===== config.mk =====
export PLATFORM = ihp-sg13g2
export DESIGN_NAME = stack_ctrl
export DESIGN_NICKNAME = d
export VERILOG_FILES = /design/src/rtl/stack_ctrl_pkg.sv /design/src/rtl/stack_ctrl.sv
export SDC_FILE = /design/constraint.sdc
export NUM_CORES = 1
export LEC_CHECK = 0
export BUFFER_PORTS_ARGS = -buffer_cell sg13g2_buf_2
export CORE_AREA = 25 25 88 91
export CTS_BUF_LIST = sg13g2_buf_4
export DETAILED_ROUTE_END_ITERATION = 10
export DIE_AREA = 0 0 113 116
export GPL_ROUTABILITY_DRIVEN = 0
export GPL_TIMING_DRIVEN = 0
export SKIP_CTS_REPAIR_TIMING = 1
export SYNTH_ARGS = -nofsm -noshare
export SYNTH_HDL_FRONTEND = slang
export SYNTH_SLANG_ARGS = --single-unit

===== constraint.sdc =====
create_clock -name clk -period 0.8 [get_ports clk]
set_input_delay 0.12 -clock clk [delete_from_list [all_inputs] [get_ports clk]]
set_output_delay 0.12 -clock clk [all_outputs]
set_load 0.03 [all_outputs]

===== src/rtl/stack_ctrl_pkg.sv =====
// Shared encodings for the stack-machine control unit: opcodes, ALU selects,
// state codes and the bundle of datapath control strobes.
package stack_ctrl_pkg;

  localparam logic [2:0] OP_ADD  = 3'b000;
  localparam logic [2:0] OP_SUB  = 3'b001;
  localparam logic [2:0] OP_AND  = 3'b010;
  localparam logic [2:0] OP_NOT  = 3'b011;
  localparam logic [2:0] OP_PUSH = 3'b100;
  localparam logic [2:0] OP_POP  = 3'b101;
  localparam logic [2:0] OP_JMP  = 3'b110;
  localparam logic [2:0] OP_JZ   = 3'b111;

  localparam logic [1:0] ALU_ADD = 2'b00;  // A + B
  localparam logic [1:0] ALU_SUB = 2'b01;  // B - A
  localparam logic [1:0] ALU_AND = 2'b10;  // A & B

  localparam logic [1:0] SRC_B_STACK = 2'b00;
  localparam logic [1:0] SRC_B_ONE   = 2'b01;
  localparam logic [1:0] SRC_B_FF    = 2'b10;
  localparam logic [1:0] SRC_B_ZERO  = 2'b11;

  typedef enum logic [3:0] {
    FETCH  = 4'd0,
    DECODE = 4'd1,
    POP1   = 4'd2,
    POP2   = 4'd3,
    LDA    = 4'd4,
    EXEC   = 4'd5,
    MRD    = 4'd6,
    PWB    = 4'd7,
    MWR    = 4'd8,
    JMP    = 4'd9,
    TOS    = 4'd10,
    JZX    = 4'd11
  } state_e;

  typedef struct packed {
    logic       ld_pc;
    logic       pc_dst;
    logic       cn_pc_ds;
    logic       adrr;
    logic       write;
    logic       ld_inst;
    logic       push;
    logic       pop;
    logic       tos;
    logic       st_data;
    logic       ld_a;
    logic       ld_mem;
    logic       alu_src_a;
    logic [1:0] alu_src_b;
    logic [1:0] alu_ctrl;
    logic       retire;
  } ctrl_t;

  // Two-operand ALU instructions map straight onto an ALU function.
  function automatic logic [1:0] alu_ctrl_for(input logic [2:0] op);
    case (op)
      OP_SUB:  return ALU_SUB;
      OP_AND:  return ALU_AND;
      default: return ALU_ADD;
    endcase
  endfunction

endpackage


===== src/rtl/stack_ctrl.sv =====
// Multicycle control unit for the 8-bit stack machine: a state register and a
// combinational next-state / strobe decode, one instruction at a time.
module stack_ctrl
  import stack_ctrl_pkg::*;
(
  input  logic       clk,
  input  logic       rst,
  input  logic       run,
  input  logic [2:0] opcode,
  input  logic       pc_sel,
  output logic       ld_pc,
  output logic       pc_dst,
  output logic       cn_pc_ds,
  output logic       adrr,
  output logic       write,
  output logic       ld_inst,
  output logic       push,
  output logic       pop,
  output logic       tos,
  output logic       st_data,
  output logic       ld_a,
  output logic       ld_mem,
  output logic       alu_src_a,
  output logic [1:0] alu_src_b,
  output logic [1:0] alu_ctrl,
  output logic       retire,
  output logic [3:0] state
);

  state_e state_q, state_d;
  ctrl_t  ctrl;
  ctrl_t  ctrl_out;

  // NOTE: state registers use non-blocking assignment so every flop samples
  // the pre-edge values regardless of evaluation order.
  always_ff @(posedge clk or posedge rst) begin
    if (rst) state_q <= FETCH;
    else     state_q <= state_d;
  end

  // NOTE: every signal written here gets a default first, so no path leaves
  // one unassigned and no latch is inferred.
  always_comb begin
    state_d = state_q;
    ctrl    = '0;
    case (state_q)
      FETCH: begin
        if (run) begin
          ctrl.adrr      = 1'b1;
          ctrl.ld_inst   = 1'b1;
          ctrl.alu_src_a = 1'b1;
          ctrl.alu_src_b = SRC_B_ONE;
          ctrl.alu_ctrl  = ALU_ADD;
          ctrl.ld_pc     = 1'b1;
          state_d        = DECODE;
        end
      end

      DECODE: begin
        case (opcode)
          OP_PUSH: state_d = MRD;
          OP_JMP:  state_d = JMP;
          OP_JZ:   state_d = TOS;
          default: state_d = POP1;  // ADD/SUB/AND/NOT/POP all start with a pop
        endcase
      end

      POP1: begin
        ctrl.pop = 1'b1;
        case (opcode)
          OP_ADD, OP_SUB, OP_AND: state_d = POP2;
          OP_NOT:                 state_d = LDA;
          OP_POP:                 state_d = MWR;
          default:                state_d = FETCH;
        endcase
      end

      // The registered stack output from POP1 is captured into A while the
      // second operand is popped into the stack output register.
      POP2: begin
        ctrl.pop  = 1'b1;
        ctrl.ld_a = 1'b1;
        state_d   = EXEC;
      end

      LDA: begin
        ctrl.ld_a = 1'b1;
        case (opcode)
          OP_NOT:  state_d = EXEC;
          OP_JZ:   state_d = JZX;
          default: state_d = FETCH;
        endcase
      end

      EXEC: begin
        ctrl.alu_src_a = 1'b0;
        ctrl.st_data   = 1'b0;
        ctrl.push      = 1'b1;
        ctrl.retire    = 1'b1;
        if (opcode == OP_NOT) begin
          ctrl.alu_src_b = SRC_B_FF;  // 0xFF - A is the bitwise complement
          ctrl.alu_ctrl  = ALU_SUB;
        end else begin
          ctrl.alu_src_b = SRC_B_STACK;
          ctrl.alu_ctrl  = alu_ctrl_for(opcode);
        end
        state_d = FETCH;
      end

      MRD: begin
        ctrl.adrr   = 1'b0;
        ctrl.ld_mem = 1'b1;
        state_d     = PWB;
      end

      PWB: begin
        ctrl.st_data = 1'b1;
        ctrl.push    = 1'b1;
        ctrl.retire  = 1'b1;
        state_d      = FETCH;
      end

      MWR: begin
        ctrl.adrr   = 1'b0;
        ctrl.write  = 1'b1;
        ctrl.retire = 1'b1;
        state_d     = FETCH;
      end

      JMP: begin
        ctrl.pc_dst = 1'b1;
        ctrl.ld_pc  = 1'b1;
        ctrl.retire = 1'b1;
        state_d     = FETCH;
      end

      TOS: begin
        ctrl.tos = 1'b1;
        state_d  = LDA;
      end

      // A passes through the ALU unchanged; the datapath's zero flag then
      // decides pc_sel, which loads the PC in this same cycle.
      JZX: begin
        ctrl.alu_src_a = 1'b0;
        ctrl.alu_src_b = SRC_B_ZERO;
        ctrl.alu_ctrl  = ALU_ADD;
        ctrl.cn_pc_ds  = 1'b1;
        ctrl.ld_pc     = pc_sel;
        ctrl.retire    = 1'b1;
        state_d        = FETCH;
      end

      default: state_d = FETCH;
    endcase
  end

  // Reset forces every output low at once, aborting any pending push/write.
  assign ctrl_out = rst ? '0 : ctrl;
  assign state    = rst ? 4'd0 : state_q;

  assign ld_pc     = ctrl_out.ld_pc;
  assign pc_dst    = ctrl_out.pc_dst;
  assign cn_pc_ds  = ctrl_out.cn_pc_ds;
  assign adrr      = ctrl_out.adrr;
  assign write     = ctrl_out.write;
  assign ld_inst   = ctrl_out.ld_inst;
  assign push      = ctrl_out.push;
  assign pop       = ctrl_out.pop;
  assign tos       = ctrl_out.tos;
  assign st_data   = ctrl_out.st_data;
  assign ld_a      = ctrl_out.ld_a;
  assign ld_mem    = ctrl_out.ld_mem;
  assign alu_src_a = ctrl_out.alu_src_a;
  assign alu_src_b = ctrl_out.alu_src_b;
  assign alu_ctrl  = ctrl_out.alu_ctrl;
  assign retire    = ctrl_out.retire;

endmodule


# After elaboration in Yosys (flattened, before gate mapping)
# Index checks and enable logic that the tools add are counted.
[word_totals]
reg_bits = 4
out_inout_bits = 22
word_cells = 51
inputBits = 7
[classes]
eq_ne = 19
muxes = 24
reduce_logical = 7
[ops]
columns = ["op", "n"]
rows = [
  ["4-bit case mux with 7 select lines", 1],
  ["4-bit case mux with 3 select lines", 2],
  ["18-bit two-way mux", 1],
  ["4-bit by 3-bit == test with 1-bit output (second input constant)", 4],
  ["4-bit == test (second input constant)", 4],
  ["5-bit case mux with 3 select lines", 1],
  ["3-bit == test (second input constant)", 4],
  ["1-bit two-way mux", 12],
  ["4-bit two-way mux", 3],
  ["4-bit by 2-bit == test with 1-bit output (second input constant)", 2],
  ["4-bit case mux with 2 select lines", 1],
  ["3-bit by 2-bit == test with 1-bit output (second input constant)", 2],
  ["2-bit OR reduction", 3],
  ["5-bit two-way mux", 1],
  ["5-bit OR reduction", 1],
  ["4-bit by 1-bit == test with 1-bit output (second input constant)", 1],
  ["4-bit logical NOT", 1],
  ["2-bit case mux with 2 select lines", 1],
  ["3-bit by 1-bit == test with 1-bit output (second input constant)", 1],
  ["3-bit logical NOT", 1],
  ["1-bit case mux with 3 select lines", 1],
  ["3-bit OR reduction", 1],
  ["2-bit != test (second input constant)", 1],
]

# Logic depth before layout (Yosys ltp)
# Gate-level depths: netlist of run 1.
[logic_depth]
ltp_word = 5
mapped_depth = 6
depth_no_buf = 6

# Least setup slack after synthesis of run 1
# Ideal clock, no wire load.
[synth_path]
kind = "reg2out"
startpoint = "register state_q[2]"
endpoint = "output port alu_src_a"
n_path_buf = 2
t_arrival_ns = 1.074
path_stages_with_launch = 5
t_required_ns = 0.680
path_slack_ns = -0.394
cell_sequence = "dfrbpq_1 > buf_2 > or2_1 > nor3_1 > buf_1"
[synth_between]
elab_chain_len = 3
word_cells_on_any_way = 5
cone_classes = "2 x eq/ne; 2 x mux; 1 x reduce/logical"
[synth_rtl]
columns = ["item", "line", "rtl"]
rows = [
  ["start: declaration", "stack_ctrl.sv:30", "state_e state_q, state_d;"],
  ["start signal: assignment", "stack_ctrl.sv:38", "else state_q <= state_d;"],
  ["4-bit == test (tied with other cells)", "stack_ctrl.sv:46", "case (state_q)"],
  ["5-bit case mux with 3 select lines *", "stack_ctrl.sv:46", ""],
  ["18-bit two-way mux *", "stack_ctrl.sv:159", "assign ctrl_out = rst ? '0 : ctrl;"],
  ["end: declaration", "stack_ctrl.sv:23", "output logic alu_src_a,"],
]
# Every way passes the cells marked *; elsewhere a longest branch is shown, timed or not.

# Final worst setup path of run 1
[layout_path]
startpoint = "register state_q[2]"
endpoint = "output port pc_dst"
[layout_between]
elab_chain_len = 3
[layout_rtl]
columns = ["item", "line", "rtl"]
rows = [
  ["4-bit == test", "stack_ctrl.sv:46", ""],
  ["1-bit two-way mux", "stack_ctrl.sv:46", ""],
  ["18-bit two-way mux", "stack_ctrl.sv:159", ""],
  ["end: declaration", "stack_ctrl.sv:12", "output logic pc_dst,"],
]
# Every way passes these cells.

==> results of run 1 <==
## power groups by stage
stage | logic, mW | registers, mW | clock network (mW)
3_3_place_gp | 1.00 | 0.459 | 0
2_1_floorplan | 0.754 | 0.440 | 0
5_1_grt | 1.88 | 0.476 | 0.205
4_1_cts | 1.04 | 0.456 | 0.191
6_report | 1.79 | 0.469 | 0.188
3_5_place_dp | 1.04 | 0.458 | 0
## worst register-to-register path: cells and delay by family, from the launching register on
family,cells,stage delay (ns)
and+or+nand+nor,3,0.28
DFF,1,0.20
buffers and inverters,4,0.32
AOI/OAI and AO/OA,1,0.09
## cell type report
cell class | count | area [sq um]
plain buffers | 8 | 160
clock buffers | 3 | 43.5
fillers | 242 | 2000
inverters | 10 | 76.2
multi-input cells | 72 | 835
flip-flops and latches | 4 | 203
repair buffers | 58 | 689
## metrics by stage
step / setup WS [ns] / power [mW] / hold slack (ns)
floorplan: -0.127 / 1.19 / 0.244
global placement: -0.167 / 1.46 / 0.308
detailed placement: -0.272 / 1.50 / 0.333
CTS: -0.442 / 1.69 / 0.173
global route: -0.387 / 2.56 / 0.175
finish: -0.338 / 2.45 / 0.179
## placed cells by master, fill, tap and decap left out, types with 2 or more instances in the layout
cell type / Yosys / final
buf_2: 3 / 19
o21ai_1: 6 / 6
dfrbpq_2: 0 / 4
inv_4: 1 / 4
a21oi_2: 1 / 2
a22oi_1: 2 / 2
nand2b_1: 3 / 2
or2_2: 0 / 2
nor2_1: 7 / 4
a21oi_1: 8 / 7
buf_4: 1 / 8
nand3b_1: 3 / 3
nand2_2: 2 / 6
nor4_2: 1 / 6
nor3_1: 11 / 6
nor3_2: 0 / 5
and2_1: 3 / 2
or2_1: 5 / 3
inv_1: 7 / 6
buf_8: 2 / 16
buf_1: 2 / 25
nand3_1: 4 / 4
nor2b_2: 1 / 2
nor2_2: 0 / 3
## cells in the mapped netlist
master / n
inv_1: 7
nand3_1: 4
nor2b_2: 1
nor4_1: 5
nand3b_1: 3
and2_1: 3
a21o_1: 1
buf_2: 3
nor4_2: 1
o21ai_1: 6
nor2b_1: 2
a21oi_2: 1
nor2_1: 7
nand2_1: 5
buf_1: 2
mux2_1: 1
dfrbpq_1: 4
nand2b_1: 3
a21oi_1: 8
or2_1: 5
buf_4: 1
inv_2: 2
a22oi_1: 2
xor2_1: 1
inv_4: 1
nand2_2: 2
nor3_1: 11
buf_8: 2
## worst paths after layout
| kind | start | endpoint | slack, ns |
|---|---|---|---|
| setup / recovery | state_q[2] | pc_dst | -0.34 |
| hold / removal | run | state_q[0] | 0.18 |
| setup reg to reg | state_q[0] | state_q[3] | -0.24 |
| hold reg to reg | state_q[1] | state_q[1] | 0.43 |
| max in group asynchronous | rst | state_q[3] | 0.51 |
| min in group asynchronous | rst | state_q[0] | 0.26 |
## metal layers
layer | vias to the layer above | GRT usage, % | wire [microns]
Metal5 | - | 0 | 0
Metal4 | 0 | 0 | 358
Metal3 | 56 | 4.68 | 1400
Metal2 | 428 | 9.25 | 2530
Metal1 | 445 | - | -
## cell families (layout without fill, tap and decap cells)
logic type | Yosys count | after routing
AO/OA/AOI/OAI | 18 | 18
multiplexers | 1 | 1
buffers and inverters | 18 | 79
flip-flops | 4 | 4
XOR/XNOR | 1 | 1
AND/OR/NAND/NOR | 52 | 52
==> metrics, run 1 <==
top post-synthesis cells by area dfrbpq_1 18%, nor3_1 9.4%, a21oi_1 6.8%, nor4_1 5.1%, o21ai_1 5.1%; CTS Buffer Depth 2; Setup Crit Path Kind register to primary output; Max Freq about 0.9 GHz; die height 116 microns; final wirelength ~4.3 mm; hold depth 3; CTS buffer count 3; relative slew slack 92.6%; via count around 930; Placed Cells approximately 130; H-tree levels 1; first-pass GRT wire length around 5 mm; largest family of logic cells by synthesized area simple AND/OR/NAND/NOR gates; share of layout cells above drive strength 1 roughly half; crit path DAT approximately 1 ns; Core Util, Final roughly half; clk sink count 4; clk slew on worst S/H paths around 0.03 ns; crit-path leading delay family buffers and inverters; Die ar. between 10,000 and 15,000 sq um; TAP cells 0; xor/xnor share of the synthesized area 1.37%; Post-Syn Nets 101; Worst-Margin Slew between 0.15 and 0.2 ns; area grow syn2layout 89.1%; gr ovfl total 0; CP Depth 5; crit path launch type register; Max-Cap Viols 0; Final WS setup -0.338 ns; VDD IR max approximately 7800 uV; largest net degree at the start of global routing 9; DR WL/cell ~28 microns; worst-path cell chain buf_1 -> buf_1 -> or2_2 -> nor3_1 -> buf_2; antenna cells 0; GRT Overall Usage 3.37%; slowest CP cell dfrbpq_2; Pleak between 100 and 150 nW; Worst EP required ~0.68 ns; biggest fanout along the worst timing path 5; die width 113 microns; internal power roughly 1.4 mW; status finished with violations; Final Slew Violations 0; top cell type's share of synthesized area between 10% and 20%; clock share of power between 7 and 8%; Initial Util between 20% and 30%; total core area roughly 4000 sq um; reg2reg path depth 8; simple-gate share of the synthesized area a little under half; syn avg cell area between 10 and 15 sq um; cell mode on critical path buf_1; minimum clock period 1.14 ns; Switch Pwr 1.01 mW; Crit path buffers/inverters 3; final setup TNS -4.96 ns; Clock Latency Late Sink ~0.15 ns; top flop regs state_q: 4 flops; largest register by flop count state_q; Seq cells post-synth 4; Final HPWL DP roughly 2.7 mm; sequential area share after synthesis 18.5%; critical path's largest stage delay around 0.21 ns; CTS tree done; power share of the combinational group between 70% and 80%; Worst Skew about 0.0014 ns; Worst Hold Class input pin to register; cell accounting for the most synthesized area dfrbpq_1; Synth Instances 94; Vias/cell 5.99; initial DRC count between 100 and 150; DRC Markers 0; distinct cell type count after synthesis 28; post-route cell area around 2000 sq um; post-synthesis compound-gate area fraction between 10% and 20%; root buffer cell buf_4; port bufs 26; max-fanout violation count 0; post-layout net count 164; Crit. End Element primary output; RSZ-0062 raised after global routing yes; Post-DP Area approximately 1400 sq um; failing checks negative setup slack; max FFs per register 4; final setup vio count 22; Mapped Area 1060 sq um; Tcrit/Tclk final 142%; Syn. warnings 1; IO Pins 29; Final Hold Fails 0; drt pass-1 iters 4; DRT antenna net count 0; initial antenna violation count 0; mux cell area share after synthesis about 1.7%; Reg power frac 19.2%; number of global-route vias before repair 730; Row Count 17; pwr/cell area approximately 1200 nW/um^2; Non-Filler Instances 155; Net Sw Frac about two fifths
Power figures use the tool's default switching activity.
==> run 2: changes to the inputs <==
--- a/config.mk
+++ b/config.mk
@@ -6,12 +6,15 @@
 export NUM_CORES = 1
 export LEC_CHECK = 0
 export BUFFER_PORTS_ARGS = -buffer_cell sg13g2_buf_2
+export CELL_PAD_IN_SITES_DETAIL_PLACEMENT = 1
+export CELL_PAD_IN_SITES_GLOBAL_PLACEMENT = 1
 export CORE_AREA = 25 25 88 91
 export CTS_BUF_LIST = sg13g2_buf_4
 export DETAILED_ROUTE_END_ITERATION = 10
 export DIE_AREA = 0 0 113 116
 export GPL_ROUTABILITY_DRIVEN = 0
 export GPL_TIMING_DRIVEN = 0
+export PLACE_DENSITY_LB_ADDON = 0.1
 export SKIP_CTS_REPAIR_TIMING = 1
 export SYNTH_ARGS = -nofsm -noshare
 export SYNTH_HDL_FRONTEND = slang
==> metrics, run 2 (synthesized netlist as in run 1, its figures left out) <==
status finished with violations (unchanged); failing checks negative setup slack (unchanged); Final WS setup -0.329 ns (was -0.338 ns); DRT antenna net count 0 (unchanged); initial antenna violation count 0 (unchanged); Worst EP required 0.68 ns (about the same); max-fanout violation count 0 (unchanged); DRC Markers 0 (unchanged); Max-Cap Viols 0 (unchanged); CTS Buffer Depth 2 (unchanged); Post-DP Area 1420 sq um (unchanged); final setup vio count 23 (was 22); Final Hold Fails 0 (unchanged); Final HPWL DP 2.89 mm (was 2.69 mm); IO Pins 29 (unchanged); Reg area 203 sq um (unchanged); max FFs per register 4 (unchanged); Worst Hold Class input pin to register (unchanged); drt pass-1 iters 4 (unchanged); top flop regs state_q: 4 flops (unchanged); share of layout cells above drive strength 1 56.7% (was 51.6%); area of the multi-input gates 833 sq um (was 835 sq um); Vias/cell 5.89 (was 5.99); Initial Util 26.5% (unchanged); post-route cell area 2260 sq um (was 2010 sq um); first-pass GRT wire length 5.61 mm (was 4.91 mm); largest register by flop count state_q (unchanged); Die ar. 13,100 sq um (unchanged); root buffer cell buf_4 (unchanged); largest net degree at the start of global routing 9 (unchanged); RSZ-0062 raised after global routing yes (unchanged); Hold Slack 0.173 ns (was 0.179 ns); Max Freq 0.886 GHz (was 0.879 GHz); Row Count 17 (unchanged); total core area 4010 sq um (unchanged); TAP cells 0 (unchanged); die width 113 microns (unchanged); Clock Latency Late Sink 0.16 ns (was 0.15 ns); Setup Crit Path Kind register to primary output (unchanged); biggest fanout along the worst timing path 6 (was 5); initial DRC count 48 (was 110); CTS buffer count 3 (unchanged); area grow syn2layout 112% (was 89.1%); fill count 269 (was 242); die height 116 microns (unchanged); final wirelength 4.50 mm (was 4.29 mm); port bufs 26 (unchanged); total power draw 2.85 mW (was 2.45 mW); commonest cells after routing, fill and taps aside 22 x buf_8, 22 x buf_1, 16 x buf_2 (was 25 x buf_1, 19 x buf_2, 16 x buf_8); post-layout net count 166 (was 164); gr ovfl total 0 (unchanged); number of global-route vias before repair 851 (was 730); minimum clock period 1.13 ns (was 1.14 ns); antenna cells 0 (unchanged); Tcrit/Tclk final 141% (was 142%); CTS tree done (unchanged); Worst Skew 0.000691 ns (was 0.00140 ns); Worst-Margin Slew 0.183 ns (was 0.187 ns); crit path DAT 1.01 ns (was 1.02 ns); VDD IR max 8620 uV (was 7830 uV); via count 924 (was 929); pwr/cell area 1260 nW/um^2 (was 1220 nW/um^2); Crit. End Element primary output (unchanged); H-tree levels 1 (unchanged); GRT Overall Usage 3.85% (was 3.37%); clk slew on worst S/H paths 0.03 ns (about the same); clk sink count 4 (unchanged); Final Slew Violations 0 (unchanged); crit path launch type register (unchanged); DR WL/cell 28.7 microns (was 27.7 microns); Pleak 123 nW (was 144 nW); relative slew slack 92.7% (was 92.6%); final setup TNS -4.76 ns (was -4.96 ns)
run 2: path summary, 6_finish.rpt:
check                           start            to  slack, ns  cells after the start
min reg2reg                state_q[3]    state_q[0]       0.40                      3
max                        state_q[3]  alu_src_b[1]      -0.33                      6
max in group asynchronous         rst    state_q[3]       0.51                      2
min                               run    state_q[0]       0.17                      3
max reg2reg                state_q[0]    state_q[3]      -0.22                      8
min in group asynchronous         rst    state_q[1]       0.27                      2
run 2: where the power goes:
group / switching, mW / internal (mW)
Clock: 0.0580 / 0.136
Combinational: 0.953 / 1.23
Sequential: 0.0820 / 0.389
Total: 1.09 / 1.76
run 2: worst max-delay path, stage by stage, from the launching register on:
cell and delay, ns:
dfrbpq_2 0.21, buf_1 0.10, nor2b_2 0.09, nand2_2 0.11, nor4_2 0.15, or2_2 0.12
buf_8 0.08
run 2: layout make-up:
class,count,area share [%]
clock buffer,3,1.93
multi-input combinational,72,36.9
buffer,8,8.05
inverter,10,3.62
sequential,4,9.01
timing repair buffer,60,40.5
run 2: per-stage QoR:
| step | worst slack, ns | utilization [%] | std cells |
|---|---|---|---|
| after floorplan | -0.127 | - | 94 |
| after global placement | -0.190 | 34.2 | 120 |
| after detailed placement | -0.288 | 35.3 | 126 |
| after CTS | -0.465 | 36.4 | 129 |
| after global routing | -0.401 | 56.2 | 157 |
| final | -0.329 | 56.2 | 157 |
run 2: routing by layer:
layer | wire, microns | global-route usage, % | up-vias
Metal3 | 1820 | 5.96 | 16
Metal2 | 2650 | 9.81 | 458
Metal4 | 32 | 0 | 2
Metal1 | - | - | 448
Metal5 | 6 | 0 | -
==> run 3: changes to the inputs <==
--- a/config.mk
+++ b/config.mk
@@ -5,13 +5,13 @@
 export SDC_FILE = /design/constraint.sdc
 export NUM_CORES = 1
 export LEC_CHECK = 0
-export BUFFER_PORTS_ARGS = -buffer_cell sg13g2_buf_2
 export CELL_PAD_IN_SITES_DETAIL_PLACEMENT = 1
 export CELL_PAD_IN_SITES_GLOBAL_PLACEMENT = 1
 export CORE_AREA = 25 25 88 91
 export CTS_BUF_LIST = sg13g2_buf_4
 export DETAILED_ROUTE_END_ITERATION = 10
 export DIE_AREA = 0 0 113 116
+export DONT_BUFFER_PORTS = 1
 export GPL_ROUTABILITY_DRIVEN = 0
 export GPL_TIMING_DRIVEN = 0
 export PLACE_DENSITY_LB_ADDON = 0.1
==> constraint.sdc (replaced) <==
create_clock -name clk -period 1.4 [get_ports clk]
set_input_delay 0.21 -clock clk [delete_from_list [all_inputs] [get_ports clk]]
set_output_delay 0.21 -clock clk [all_outputs]
set_load 0.03 [all_outputs]
==> metrics, run 3 (synthesized netlist as in run 1, its figures left out) <==
status finished with violations (unchanged); failing checks negative setup slack (unchanged); crit path DAT 1.28 ns (was 1.01 ns); Worst EP required 1.19 ns (was 0.68 ns); Net Sw Frac 47.4% (was 38.4%); Initial Util 26.5% (unchanged); gr ovfl total 0 (unchanged); root buffer cell buf_4 (unchanged); Tcrit/Tclk final 106%; commonest cells after routing, fill and taps aside 9 x nor3_1, 8 x buf_1, 7 x inv_1, 7 x a21oi_1 (was 22 x buf_8, 22 x buf_1, 16 x buf_2); RSZ-0062 raised after global routing yes (unchanged); Max Freq 0.672 GHz; minimum clock period around 1.5 ns; total core area 4010 sq um (unchanged); die width 113 microns (unchanged); GRT Overall Usage 3.62% (was 3.85%); post-route cell area 1240 sq um (was 2260 sq um); max-fanout violation count 0 (unchanged); Setup Crit Path Kind register to primary output (unchanged); DRT antenna net count 0 (unchanged); max FFs per register 4 (unchanged); port bufs 0 (was 26); wl on Metal2 1.99 mm (was 2.65 mm); critical path's largest stage delay 0.42 ns (was 0.21 ns); Worst Hold Class input pin to register (unchanged); clk sink count 4 (unchanged); largest register by flop count state_q (unchanged); share of layout cells above drive strength 1 24.5% (was 56.7%); DR WL/cell 33.1 microns (was 28.7 microns); routed wl Metal3 1.52 mm (was 1.82 mm); Die ar. 13,100 sq um (unchanged); Post-DP Area 1100 sq um (was 1420 sq um); first-pass GRT wire length 5.15 mm (was 5.61 mm); DRC Markers 0 (unchanged); biggest fanout along the worst timing path 8 (was 6); die height 116 microns (unchanged); final setup vio count 5 (was 23); dpl ws -0.208 ns (was -0.288 ns); number of global-route vias before repair 725 (was 851); final wirelength 3.51 mm (was 4.50 mm); Pleak 169 nW (was 123 nW); Metal4 WL post-DR 0 microns (was 32 microns); area grow syn2layout 16.4% (was 112%); top flop regs state_q: 4 flops (unchanged); largest net degree at the start of global routing 9 (unchanged); commonest non-fill, non-tap cell in the layout nor3_1; crit-path leading delay family simple AND/OR/NAND/NOR gates (unchanged); VDD IR max 2530 uV (was 8620 uV); antenna cells 0 (unchanged); Final HPWL DP 2.80 mm (was 2.89 mm); Vias/cell 6.30 (was 5.89); Final WS setup -0.0891 ns (was -0.329 ns); CTS tree done (unchanged); initial antenna violation count 0 (unchanged); Crit path buffers/inverters 2 (unchanged); Hold Slack 0.184 ns (was 0.173 ns); internal power 0.490 mW (was 1.76 mW); IO Pins 29 (unchanged); Reg area 196 sq um (was 203 sq um); clock share of power 11.9% (was 6.8%); Final Slew Violations 0 (unchanged); Worst-Margin Slew 0.479 ns (was 0.183 ns); Final Hold Fails 0 (unchanged); relative slew slack 80.9% (was 92.7%); Clock Latency Late Sink 0.16 ns (about the same); slowest CP cell nor3_1 (was dfrbpq_2); fill count 317 (was 269); CTS buffer count 3 (unchanged); final setup TNS -0.247 ns (was -4.76 ns); H-tree levels 1 (unchanged); worst-path cell chain buf_2 -> buf_1 -> nand2_1 -> nor3_1 (was buf_1 -> nor2b_2 -> nand2_2 -> nor4_2 -> or2_2 -> buf_8); Worst Skew 0.00107 ns (was 0.000691 ns); Reg power frac 27.5% (was 16.5%); CTS Buffer Depth 2 (unchanged); pwr/cell area 753 nW/um^2 (was 1260 nW/um^2); clk slew on worst S/H paths 0.03 ns (about the same); Crit. End Element primary output (unchanged); drt pass-1 iters 3 (was 4); area of the multi-input gates 744 sq um (was 833 sq um); initial DRC count 41 (was 48); Row Count 17 (unchanged); via count 668 (was 924); crit path launch type register (unchanged); power share of the combinational group 60.5% (was 76.6%); post-layout net count 115 (was 166); Switch Pwr 0.441 mW (was 1.09 mW); Max-Cap Viols 0 (unchanged); TAP cells 0 (unchanged)
-- run 3: cell types whose count changed in the layout (fill, tap and decap cells not counted), moves of 3 or more --
cell | previous run | this run
nor3_2 | 7 | 2
buf_2 | 16 | 5
inv_1 | 3 | 7
nor2_2 | 5 | 1
buf_16 | 5 | 0
or2_2 | 3 | 0
nor2_1 | 2 | 6
or2_1 | 2 | 5
nor3_1 | 4 | 9
buf_8 | 22 | 3
dfrbpq_1 | 0 | 4
inv_4 | 4 | 1
dfrbpq_2 | 4 | 0
buf_1 | 22 | 8
-- run 3: worst paths after layout --
kind | startpoint | cells past startpoint | slack, ns | end
worst max-delay path | state_q[3] | 4 | -0.09 | write
worst max register to register | state_q[3] | 5 | 0.42 | state_q[2]
worst min register to register | state_q[3] | 2 | 0.48 | state_q[3]
max in group asynchronous | rst | 1 | 1.17 | state_q[3]
min in group asynchronous | rst | 1 | 0.21 | state_q[0]
worst min-delay path | run | 2 | 0.18 | state_q[0]
-- run 3: layout make-up --
| class | count | area share [%] |
|---|---|---|
| flip-flops and latches | 4 | 15.9 |
| inverters | 10 | 5.14 |
| multi-input cells | 72 | 60.2 |
| plain buffers | 8 | 9.84 |
| repair buffers | 9 | 5.43 |
| clock buffers | 3 | 3.52 |
-- run 3: through the flow --
step | power [mW] | util, % | std cells
2_1_floorplan | 0.645 | - | 94
3_3_place_gp | 0.766 | 26.5 | 94
3_5_place_dp | 0.784 | 27.6 | 100
4_1_cts | 0.897 | 28.6 | 103
5_1_grt | 1.00 | 30.8 | 106
6_report | 0.931 | 30.8 | 106
-- run 3: worst reg2reg max path, stage by stage (launching register included) --
cell and delay, ns:
dfrbpq_1 0.24, buf_2 0.12, buf_1 0.15, nor3_1 0.14
a22oi_1 0.10, o21ai_1 0.10
-- run 3: per-layer routing --
| layer | share of wire, % | vias up | track usage, % |
|---|---|---|---|
| Metal1 | - | 344 | - |
| Metal2 | 57 | 322 | 8.97 |
| Metal3 | 43 | 2 | 5.80 |
| Metal4 | 0 | 0 | 0 |
| Metal5 | 0 | - | 0 |
-- run 3: power by group through the flow --
stage / logic, mW / clock network [mW] / registers, mW
after floorplan: 0.403 / 0 / 0.242
after global placement: 0.509 / 0 / 0.258
after detailed placement: 0.526 / 0 / 0.258
after CTS: 0.527 / 0.113 / 0.257
after global routing: 0.619 / 0.120 / 0.264
final: 0.563 / 0.111 / 0.256
